[config.mk]
export PLATFORM = ihp-sg13g2
export DESIGN_NAME = uart_rx
export DESIGN_NICKNAME = d
export VERILOG_FILES = /design/src/rtl/uart_pkg.sv /design/src/rtl/uart_baud_cnt.sv /design/src/rtl/uart_rx.sv
export SDC_FILE = /design/constraint.sdc
export NUM_CORES = 1
export LEC_CHECK = 0
export ABC_AREA = 1
export BUFFER_PORTS_ARGS = -buffer_cell sg13g2_buf_2
export CAP_MARGIN = 5
export CORE_MARGIN = 22
export CORE_UTILIZATION = 58
export DETAILED_ROUTE_END_ITERATION = 16
export PLACE_DENSITY = 0.84
export SLEW_MARGIN = 10
export SYNTH_ARGS = -nofsm -noshare
export SYNTH_HDL_FRONTEND = slang
export SYNTH_SLANG_ARGS = --single-unit
[constraint.sdc]
create_clock -name clk_50 -period 1.5 [get_ports clk_50]
set_input_delay 0.075 -clock clk_50 [delete_from_list [all_inputs] [get_ports clk_50]]
set_output_delay 0.075 -clock clk_50 [all_outputs]
set_load 0.03 [all_outputs]
[src/rtl/uart_pkg.sv]
// Shared UART definitions: default clock/baud rates and receiver FSM state encoding.
`timescale 1ns/1ps
package uart_pkg;

    localparam int CLK_HZ_DEF  = 50_000_000;
    localparam int BAUD_HZ_DEF = 115_200;

    typedef logic [2:0] uart_state_t;

    localparam uart_state_t ST_IDLE      = 3'd0;
    localparam uart_state_t ST_START     = 3'd1;
    localparam uart_state_t ST_DATA      = 3'd2;
    localparam uart_state_t ST_STOP      = 3'd3;
    localparam uart_state_t ST_WAIT_IDLE = 3'd4;

endpackage

[src/rtl/uart_baud_cnt.sv]
// Down-counter that reloads on demand and reports a tick while it rests at zero.
`timescale 1ns/1ps
module uart_baud_cnt #(
    parameter int W = 9
) (
    input  logic         clk_50,
    input  logic         rst_n,
    input  logic         i_load,
    input  logic [W-1:0] i_load_val,
    output logic         o_tick
);

    logic [W-1:0] r_cnt;

    // NOTE: reset is sampled on the clock edge only, so it sits inside the
    // clocked branch rather than in the sensitivity list.
    always_ff @(posedge clk_50) begin
        if (!rst_n) begin
            r_cnt <= '0;
        end else if (i_load) begin
            r_cnt <= i_load_val;
        end else if (r_cnt != '0) begin
            r_cnt <= r_cnt - 1'b1;
        end
    end

    assign o_tick = (r_cnt == '0);

endmodule

[src/rtl/uart_rx.sv]
// 8N1 UART receiver with a single holding register, valid/ready handshake,
// frame-error and overrun pulses.
`timescale 1ns/1ps
module uart_rx
    import uart_pkg::*;
#(
    parameter int CLK_HZ  = CLK_HZ_DEF,
    parameter int BAUD_HZ = BAUD_HZ_DEF
) (
    input  logic       clk_50,
    input  logic       rst_n,
    input  logic       rx,
    output logic [7:0] rx_data,
    output logic       rx_valid,
    input  logic       rx_ready,
    output logic       frame_err,
    output logic       overrun,
    output logic       busy
);

    localparam int CLKS_PER_BIT = CLK_HZ / BAUD_HZ;
    localparam int HALF_BIT     = CLKS_PER_BIT / 2;
    localparam int CNT_W        = $clog2(CLKS_PER_BIT);

    // A load of N makes the tick fire N+1 cycles after the load edge.
    localparam logic [CNT_W-1:0] LOAD_HALF = CNT_W'(HALF_BIT - 1);
    localparam logic [CNT_W-1:0] LOAD_FULL = CNT_W'(CLKS_PER_BIT - 1);

    logic             r_sync1;
    logic             r_sync2;
    uart_state_t      r_state;
    logic [2:0]       r_bit_cnt;
    logic [7:0]       r_shift;
    logic [7:0]       r_data;
    logic             r_valid;
    logic             r_ferr;
    logic             r_ovr;

    logic             w_rx_s;
    logic             w_tick;
    logic             w_load;
    logic [CNT_W-1:0] w_load_val;
    logic             w_stop_good;
    logic             w_stop_bad;

    always_ff @(posedge clk_50) begin
        if (!rst_n) begin
            r_sync1 <= 1'b1;
            r_sync2 <= 1'b1;
        end else begin
            r_sync1 <= rx;
            r_sync2 <= r_sync1;
        end
    end

    assign w_rx_s = r_sync2;

    // NOTE: both outputs get a default before the case so no path leaves
    // them unassigned, which would otherwise infer a latch.
    always_comb begin
        w_load     = 1'b0;
        w_load_val = LOAD_FULL;
        case (r_state)
            ST_IDLE: begin
                if (!w_rx_s) begin
                    w_load     = 1'b1;
                    w_load_val = LOAD_HALF;
                end
            end
            ST_START: w_load = w_tick && !w_rx_s;
            ST_DATA:  w_load = w_tick;
            default:  w_load = 1'b0;
        endcase
    end

    uart_baud_cnt #(
        .W (CNT_W)
    ) u_baud_cnt (
        .clk_50     (clk_50),
        .rst_n      (rst_n),
        .i_load     (w_load),
        .i_load_val (w_load_val),
        .o_tick     (w_tick)
    );

    // NOTE: state registers use non-blocking assignments so every flop
    // samples the pre-edge values regardless of statement order.
    always_ff @(posedge clk_50) begin
        if (!rst_n) begin
            r_state   <= ST_IDLE;
            r_bit_cnt <= 3'd0;
            r_shift   <= 8'h00;
        end else begin
            case (r_state)
                ST_IDLE: begin
                    if (!w_rx_s) begin
                        r_state   <= ST_START;
                        r_bit_cnt <= 3'd0;
                    end
                end
                ST_START: begin
                    if (w_tick) r_state <= w_rx_s ? ST_IDLE : ST_DATA;
                end
                ST_DATA: begin
                    if (w_tick) begin
                        r_shift   <= {w_rx_s, r_shift[7:1]};
                        r_bit_cnt <= r_bit_cnt + 3'd1;
                        if (r_bit_cnt == 3'd7) r_state <= ST_STOP;
                    end
                end
                ST_STOP: begin
                    if (w_tick) r_state <= w_rx_s ? ST_IDLE : ST_WAIT_IDLE;
                end
                ST_WAIT_IDLE: begin
                    if (w_rx_s) r_state <= ST_IDLE;
                end
                default: r_state <= ST_IDLE;
            endcase
        end
    end

    assign w_stop_good = (r_state == ST_STOP) && w_tick && w_rx_s;
    assign w_stop_bad  = (r_state == ST_STOP) && w_tick && !w_rx_s;

    // A new byte may load in the same cycle the old one is consumed.
    always_ff @(posedge clk_50) begin
        if (!rst_n) begin
            r_data  <= 8'h00;
            r_valid <= 1'b0;
            r_ferr  <= 1'b0;
            r_ovr   <= 1'b0;
        end else begin
            r_ferr <= w_stop_bad;
            r_ovr  <= w_stop_good && r_valid && !rx_ready;
            if (w_stop_good && (!r_valid || rx_ready)) begin
                r_data  <= r_shift;
                r_valid <= 1'b1;
            end else if (r_valid && rx_ready) begin
                r_valid <= 1'b0;
            end
        end
    end

    assign rx_data   = r_data;
    assign rx_valid  = r_valid;
    assign frame_err = r_ferr;
    assign overrun   = r_ovr;
    assign busy      = (r_state != ST_IDLE);

endmodule

==> impl_metrics.tcl, run 1 <==
set metrics [dict create \
    status "finished, final reports clean" \
    post-route-period-util_pct 88.7 \
    yosysWarnings 1 \
    skew_ns 0.00208 \
    gp_congestion 0.479 \
    worst_path_most_repeated_cell "nand2_1" \
    ant_nets 0 \
    syn_to_final_growth_pct 18.5 \
    drtIter0Drc 65 \
    die_w_um 118 \
    design.core.area_sq_um 5270 \
    slowest_delay_ns 0.20 \
    dpl.hpwl_um 3660 \
    ctsResizeCount 0 \
    critPathRequiredTime_ns 1.60 \
    postCtsSetupBuffers 0 \
    worst_slack_ns 0.169 \
    route.detailed.drc 0 \
    numCtsBuffers 9 \
    fillCellCount 250 \
    io_buffers 15 \
    fin_crit_ns 1.33 \
    cts_hold_buf 0 \
    vias_per_cell 5.10 \
    initial_core_util_pct 60.1 \
    grt_pass1_wl_um 7800 \
    h-tree-depth 3 \
    seq_area_frac_synth_pct 55.6 \
    utilization_pct 71.2 \
    worstMarginPinSlew_ns 0.234 \
    synth_cells 203 \
    crit_arrival_ns 1.43 \
    num_vias 1392 \
    maxCapViolCount 0 \
    hold_slack_ns 0.0316 \
    rsz0062_at_grt "false" \
    nWellTaps 0 \
    rows 19 \
    cts_tree "done" \
    tns_ns 0 \
    crit_path_cell_trace "nor2_2 > nand4_1 > nor3_2 > nand3_1 > buf_1 > nand2_1 > nand2_1 > nand2_1 > nand2_1 > nor2b_1" \
    clk_pin_slew_ns 0.04 \
    clock-sinks 36 \
    critPathSlowestCell "dfrbpq_1" \
    hold_viol 0 \
    syn_avg_cell_area_sq_um 15.6 \
    syn_area_sq_um 3170 \
    ys_types 21 \
    slew_headroom_pct 90.7 \
    grt_usage_pct 5.09 \
    fin_nets 275 \
    setup_viol 0 \
    cts_max_path_buffers 2 \
    drv_fanout 0 \
    drive_above_1_share_pct 10.6 \
    dr.pass1.iters 4 \
    ys_ff_latch 36 \
    die_h_um 118 \
    slew_violations 0 \
    ios 16 \
    hold_path.class "in -> reg" \
    critPathLaunchType "register" \
    grt_max_degree 9 \
    crit_fanout 5 \
    peakVddDrop_v 0.00783 \
    root_buffer "buf_4" \
    overflow 0 \
    p_leak_nw 113 \
    antenna_found_initial 0 \
    place_ws_ns 0.192 \
    antenna_cells 0 \
    grt_pass1_vias 1409 \
    criticalPathCategory "reg -> reg" \
    max_freq_mhz 751 \
    dieArea_sq_um 13900 \
    final_cell_mix "dfrbpq_1 (36), tiehi (36), inv_1 (30)" \
    worst_setup_path_end_kind "register" \
    wl_per_cell_um 16.9 \
    p_per_area_nw_per_um2 702 \
    clock_latency_ns 0.22 \
    wl_um 4620 \
]
==> metrics by stage <==
stage / area, sq um / instances / power [mW]
finish: 3760 / 273 / 2.64
global route: 3760 / 273 / 2.78
CTS: 3740 / 272 / 2.64
detailed placement: 3590 / 259 / 2.20
global placement: 3590 / 259 / 2.18
floorplan: 3420 / 238 / 2.05
==> power breakdown <==
| group | internal (mW) | switching (mW) | total [mW] |
|---|---|---|---|
| Sequential | 1.50 | 0.0579 | 1.55 |
| Combinational | 0.263 | 0.375 | 0.638 |
| Clock | 0.227 | 0.216 | 0.444 |
| Total | 1.99 | 0.649 | 2.64 |
==> sequential cells by signal, indices dropped and copies added (netlist names) <==
register	cells
u_baud_cnt.r_cnt	9
r_shift	8
rx_data	8
r_bit_cnt	3
r_state	3
frame_err	1
overrun	1
r_sync1	1
r_sync2	1
rx_valid	1
==> synthesized netlist by cell type (all sizes together) <==
cell type   n  share of area [%]
dfrbpq     36                 56
nand2      27                6.2
inv        26                4.5
a21oi      25                7.2
nor2       23                5.5
nand3      15                4.3
o21ai      11                3.1
buf         8                2.5
nor3        7                2.2
nand2b      5                1.4
nor2b       5                1.4
xnor2       5                2.3
xor2        3                1.4
nand3b      2               0.80
nand4       2               0.69
nor4        2               0.69
tiehi       1               0.23
==> layout make-up <==
cell class | instances | area, sq um | share of cell area [%]
flip-flops and latches | 36 | 1760 | 47.0
multi-input cells | 132 | 1180 | 31.4
tie cells | 36 | 261 | 6.96
repair buffers | 30 | 258 | 6.86
inverters | 26 | 142 | 3.77
clock buffers | 9 | 131 | 3.48
clock inverters | 4 | 21.8 | 0.580
==> logic make-up after synthesis <==
kind of cell    Yosys count  synth area share (%)
compound gates           36                  10.3
xor+xnor                  8                  3.66
buf+inv                  34                  6.93
flops                    36                  55.6
other cells               1                 0.229
simple gates             88                  23.2
==> layer usage <==
layer | vias up | wire length, um | part of all wire [%] | global-route usage (%)
Metal4 | 0 | 119 | 2.6 | 0
Metal2 | 581 | 2570 | 56 | 13.7
Metal3 | 23 | 1930 | 42 | 7.52
Metal1 | 788 | - | - | -
Metal5 | - | 0 | 0 | 0
==> path summary, 6_finish.rpt <==
check                           slack [ns]  cells after the start    endpoint           startpoint
worst max register to register        0.17                     10  r_state[0]  u_baud_cnt.r_cnt[0]
worst min-delay path                  0.03                      2     r_sync2                rst_n
worst max-delay path                  0.17                     10  r_state[0]  u_baud_cnt.r_cnt[0]
worst min register to register        0.28                      1     r_sync2              r_sync1
==> critical path, delay by kind of cell, from the launching register on <==
kind | cells | cell delay (ns)
buffers and inverters | 1 | 0.15
flip-flops | 1 | 0.20
AND/OR/NAND/NOR | 9 | 0.87
Note: power is estimated with default switching activity, not from simulation.
==> run 2: changes to the inputs <==
- CORE_UTILIZATION: 58 -> 59
- SYNTH_HIERARCHICAL: unset -> 1
==> run 2 against run 1 <==
  * The flow now finishes with violations (setup timing)
  * Non-clock buffer count is 20 higher
  * Sequential share of layout area shrank 5.0 points
  * Combinational power grew 26%
  * Clock power hardly changed
  * Setup slack lost 0.22 ns
  * Routed wire length grew 27%
  * Core utilization is 7.0 points higher
  * Cell area grew 12%
  * Largest cell class unchanged
  * Largest power group unchanged
==> impl_metrics.tcl, run 2 <==
set metrics [dict create \
    status "complete, but fails checks" \
    violations "setup timing" \
    vias_per_cell 5.47 \
    cts_max_path_buffers 2 \
    initial_core_util_pct 62.3 \
    numCtsBuffers 9 \
    criticalPathCategory "reg -> reg" \
    fin_crit_ns 1.55 \
    grtUsagemetal3_pct 8.19 \
    crit_buf_inv 3 \
    min_from "rst_n" \
    num_vias 1735 \
    clk_pin_slew_ns 0.04 \
    worstMarginPinSlew_ns 0.252 \
    ys_types 25 \
    ys_ff_latch 36 \
    place_ws_ns 0.0309 \
    worstHoldEndpoint "r_sync1" \
    seqCellArea_sq_um 1770 \
    clock-sinks 36 \
    cts_tree "done" \
    syn_area_sq_um 3350 \
    grt_max_degree 9 \
    nWellTaps 0 \
    synth_cells 223 \
    fillCellCount 234 \
    ant_nets 0 \
    setup_viol 1 \
    drtIter0Drc 129 \
    largest_register_ffs 9 \
    p_per_area_nw_per_um2 664 \
    antenna_cells 0 \
    fin_area_sq_um 4210 \
    syn_to_final_growth_pct 25.5 \
    use_metal2_pct 14.7 \
    tns_ns -0.0545 \
    grtUsagemetal4_pct 0 \
    syn_avg_cell_area_sq_um 15.0 \
    dr.pass1.iters 4 \
    cp_top_family "simple AND/OR/NAND/NOR gates" \
    worst_slack_ns -0.0545 \
    route.detailed.drc 0 \
    dieArea_sq_um 14300 \
    drv_fanout 0 \
    slew_violations 0 \
    multiInputGateArea_sq_um 1380 \
    peakVddDrop_v 0.00881 \
    drive_above_1_share_pct 22.4 \
    critPathSlowestCell "dfrbpq_2" \
    rsz0062_at_grt "true" \
    fin_nets 319 \
    hold_viol 0 \
    yosysWarnings 4 \
    io_buffers 15 \
    grt_pass1_wl_um 8700 \
    critPathRequiredTime_ns 1.59 \
    die_h_um 119 \
    min_path_cells 2 \
    gp_congestion 0.472 \
    root_buffer "buf_4" \
    crit_path_cell_trace "nor2_2 > nand3_1 > nor2_2 > nand4_1 > nor2_2 > inv_2 > o21ai_1 > buf_2 > inv_2 > o21ai_1 > nand2b_1 > a21oi_1" \
    overflow 0 \
    seq_area_frac_synth_pct 52.6 \
    post-route-period-util_pct 104 \
    design.core.area_sq_um 5380 \
    max_freq_mhz 643 \
    synth_common_cells "nand2_1 (41), dfrbpq_1 (36), inv_1 (25)" \
    dpl.hpwl_um 3820 \
    netlist.area_leader.share_pct 52.6 \
    worst_setup_path_end_kind "register" \
    wl_per_cell_um 18.5 \
    placed_area_sq_um 3810 \
    slowest_delay_ns 0.21 \
    critPathLaunchType "register" \
    clock_latency_ns 0.22 \
    worst_path_most_repeated_cell "nor2_2" \
    wl_um 5870 \
    regToRegStartpoint "u_baud_cnt/r_cnt[1]" \
    rows 19 \
    synth_area_leaders "dfrbpq_1 (53%), nand2_1 (8.9%), nor2_2 (6.5%), a21oi_1 (6.5%), nand3_1 (4.3%)" \
    hold_path.class "in -> reg" \
    p_leak_nw 97.4 \
    skew_ns 0.00462 \
    h-tree-depth 3 \
    ios 16 \
    top_usage_layer "Metal2" \
    grt_usage_pct 5.50 \
    ys.flop_type "dfrbpq_1" \
    r2r_end "u_baud_cnt/r_cnt[1]" \
    crit_arrival_ns 1.65 \
    antenna_found_initial 0 \
    ff2ff_path_depth 12 \
    maxCapViolCount 0 \
    grt_pass1_vias 1615 \
    die_w_um 119 \
    final_cell_mix "tiehi (38), nand2_1 (36), dfrbpq_1 (34)" \
    rrSetupSlack_ns -0.05 \
    yosysMostFrequentCell "nand2_1" \
    crit_fanout 6 \
    yosys.area.top_type "dfrbpq_1" \
    finalPower_mw 2.80 \
    top_register "u_baud_cnt/r_cnt" \
    slew_headroom_pct 89.9 \
    final_common_cell "tiehi" \
]
[run 2: cell types whose count changed in the layout (fill, tap and decap cells not counted), moves of 3 or more]
cell	change
nor3_1	-4
buf_4	+3
inv_1	-3
o21ai_1	+3
buf_1	+12
nand2_1	+9
buf_2	+3
xnor2_1	-5
nand2_2	+8
nor2_1	-11
nor2_2	+20
[run 2: cell type report]
cell class	count	area share [%]
Clock buffer	9	3.10
Clock inverter	4	0.517
Inverter	26	3.58
Multi-Input combinational cell	152	32.9
Sequential cell	36	42.0
Tie cell	40	6.90
Timing Repair Buffer	50	11.0
[run 2: logic make-up after synthesis]
family                    count (synthesis)  share of synthesized area (%)
xor gates and xnor gates                  1                          0.433
AOI/OAI and AO/OA                        39                           10.6
DFF                                      36                           52.6
and+or+nand+nor                         112                           29.5
buffers and inverters                    32                           6.22
other                                     3                          0.649
[run 2: worst max-delay path by stage]
| stage | startpoint | end | slack [ns] | cells past startpoint |
|---|---|---|---|---|
| 6_report | u_baud_cnt/r_cnt[1] | u_baud_cnt/r_cnt[1] | -0.05 | 12 |
| 3_3_place_gp | u_baud_cnt/r_cnt[0] | u_baud_cnt/r_cnt[1] | 0.08 | 11 |
| 5_1_grt | u_baud_cnt/r_cnt[1] | u_baud_cnt/r_cnt[1] | -0.19 | 12 |
| 3_5_place_dp | u_baud_cnt/r_cnt[0] | u_baud_cnt/r_cnt[2] | 0.03 | 11 |
| 2_1_floorplan | u_baud_cnt/r_cnt[0] | u_baud_cnt/r_cnt[2] | 0.003 | 11 |
| 4_1_cts | u_baud_cnt/r_cnt[0] | u_baud_cnt/r_cnt[1] | 0.02 | 11 |
[run 2: per-stage QoR]
stage                     util, %  hold WS (ns)  std cells
after floorplan                 -         0.161        260
after global placement       70.9         0.238        284
after detailed placement     70.9         0.238        284
after CTS                    73.8       0.00217        297
after global routing         78.2        0.0348        317
final                        78.2        0.0486        317
[run 2: report_power, final]
group | switching, mW | total, mW | internal, mW
Combinational | 0.470 | 0.801 | 0.331
Clock | 0.215 | 0.443 | 0.227
Sequential | 0.0671 | 1.55 | 1.48
[run 2: timing repair]
| action | CTS | global route |
|---|---|---|
| hold endpoints to repair | 0 | 1 |
| hold buffers | 0 | 1 |
| pin swaps | 1 | 6 |
| endpoints found under the setup margin | 1 | 30 |
| resized for setup | 2 | 21 |
| setup buffers | 0 | 20 |
[run 2: metal layers]
| metal | vias up | wire length (um) |
|---|---|---|
| Metal1 | 895 | - |
| Metal2 | 759 | 3110 |
| Metal3 | 79 | 2370 |
| Metal5 | - | 5 |
| Metal4 | 2 | 384 |
==> run 3: changes to the inputs <==
- CORE_UTILIZATION: 59 -> 57
- PLACE_DENSITY: 0.84 -> 0.82
==> run 3 against run 2 <==
  * The flow now finishes without violations
  * Non-clock buffer count is 3 lower
  * Clock skew is 0.0015 ns lower
  * Sequential power hardly changed
  * Power is 0.56% lower
  * Critical endpoint is now rx_data[3]
  * Largest cell class unchanged
==> impl_metrics.tcl, run 3 (synthesized netlist as in run 2, its figures left out) <==
set metrics [dict create \
    status "finished, final reports clean" \
    drv_fanout 0 \
    rsz0062_at_grt "true" \
    hold_viol 0 \
    fin_area_sq_um 4190 \
    max_freq_mhz 668 \
    metal4_length_um 143 \
    crit_fanout 8 \
    multiInputGateArea_sq_um 1400 \
    p_sw_share_pct 26.4 \
    setup_viol 0 \
    post-route-period-util_pct 99.8 \
    antenna_found_initial 0 \
    vias_per_cell 5.11 \
    drive_above_1_share_pct 22.0 \
    p_per_area_nw_per_um2 663 \
    syn_to_final_growth_pct 25.0 \
    cts_max_path_buffers 2 \
    worst_setup_path_end_kind "register" \
    wl_metal2_um 3150 \
    clock_latency_ns 0.22 \
    top_register "u_baud_cnt/r_cnt" \
    criticalPathCategory "reg -> reg" \
    ant_nets 0 \
    clock-sinks 36 \
    grt_usage_pct 5.51 \
    seqCellArea_sq_um 1770 \
    design.core.area_sq_um 5770 \
    route.detailed.drc 0 \
    grt_max_degree 9 \
    skew_ns 0.00309 \
    worstMarginPinSlew_ns 0.300 \
    die_w_um 121 \
    final_cell_mix "tiehi (38), nand2_1 (37), dfrbpq_1 (34)" \
    fin_crit_ns 1.50 \
    io_buffers 15 \
    wl_um 5470 \
    utilization_pct 72.6 \
    seqPwrFrac_pct 55.5 \
    clk_pin_slew_ns 0.04 \
    die_h_um 121 \
    power.share.clock_pct 16.1 \
    critPathRequiredTime_ns 1.60 \
    final_common_cell "tiehi" \
    cts_tree "done" \
    slew_headroom_pct 88.0 \
    peakVddDrop_v 0.00521 \
    metal3_length_um 2180 \
    nWellTaps 0 \
    fillCellCount 282 \
    drtIter0Drc 61 \
    maxCapViolCount 0 \
    internal_power_mw 2.04 \
    dpl.hpwl_um 3960 \
    rows 20 \
    antenna_cells 0 \
    largest_register_ffs 9 \
    hold_path.class "in -> reg" \
    placed_area_sq_um 3840 \
    h-tree-depth 3 \
    fin_nets 316 \
    slew_violations 0 \
    power.switching_mw 0.735 \
    power_frac_comb_pct 28.4 \
    numCtsBuffers 9 \
    dieArea_sq_um 14600 \
    initial_core_util_pct 58.1 \
    critPathLaunchType "register" \
    wl_per_cell_um 17.4 \
    num_vias 1604 \
    grt_pass1_wl_um 8730 \
    root_buffer "buf_4" \
    grt_pass1_vias 1533 \
    crit_arrival_ns 1.60 \
    dr.pass1.iters 4 \
    overflow 0 \
    ios 16 \
    gp_congestion 0.471 \
    p_leak_nw 118 \
]
[run 3: path summary, 6_finish.rpt]
path	start	end	slack, ns	cells after the start
worst min register to register	r_sync1	r_sync2	0.27	1
worst max register to register	u_baud_cnt/r_cnt[1]	rx_data[3]	0.004	11
worst max-delay path	u_baud_cnt/r_cnt[1]	rx_data[3]	0.004	11
worst min-delay path	rst_n	r_sync1	0.05	2
[run 3: power by group through the flow]
stage	clock [mW]	sequential (mW)	combinational, mW
final	0.448	1.54	0.789
after global routing	0.503	1.55	0.873
after CTS	0.466	1.54	0.637
after detailed placement	0	1.56	0.632
after global placement	0	1.55	0.622
after floorplan	0	1.55	0.473
[run 3: cell type report]
type / count / area share, %
flip-flops and latches: 36 / 42.2
multi-input cells: 152 / 33.4
repair buffers: 47 / 10.3
tie cells: 40 / 6.93
inverters: 26 / 3.59
clock buffers: 9 / 3.12
clock inverters: 4 / 0.519
[run 3: repair_timing]
action                     CTS  global route
setup endpoints to repair    1            28
gates resized for setup      1            20
setup buffers                0            14
pin swaps                    0            18
hold endpoints to repair     0             1
hold buffers                 0             1
cloned                       0             0
[run 3: critical path, stage by stage (launching register included)]
cell and delay (ns):
dfrbpq_2 0.19, nor2_2 0.09, nand3_1 0.13, nor2_2 0.09
nand4_1 0.14, nor2_2 0.11, inv_2 0.05, buf_8 0.07
nor3_2 0.15, and2_2 0.24, nor2_2 0.07, nor2_2 0.05
[run 3: per-layer routing]
metal   GRT usage [%]  part of all wire [%]  vias to the layer above
Metal4              0                   2.6                        0
Metal2           15.4                    57                      689
Metal3           7.63                    40                       26
Metal1              -                     -                      889
Metal5              0                     0                        -
[run 3: stage by stage]
step | hold WS (ns) | TNS (ns) | std cells | power, mW | worst slack, ns
5_1_grt | 0.0282 | -1.08 | 314 | 2.93 | -0.0719
2_1_floorplan | 0.161 | 0 | 260 | 2.02 | 0.00262
3_3_place_gp | 0.243 | 0 | 286 | 2.18 | 0.0730
6_report | 0.0454 | 0 | 314 | 2.78 | 0.00367
3_5_place_dp | 0.244 | 0 | 286 | 2.19 | 0.0198
4_1_cts | 0.00176 | 0 | 299 | 2.64 | 0.0201
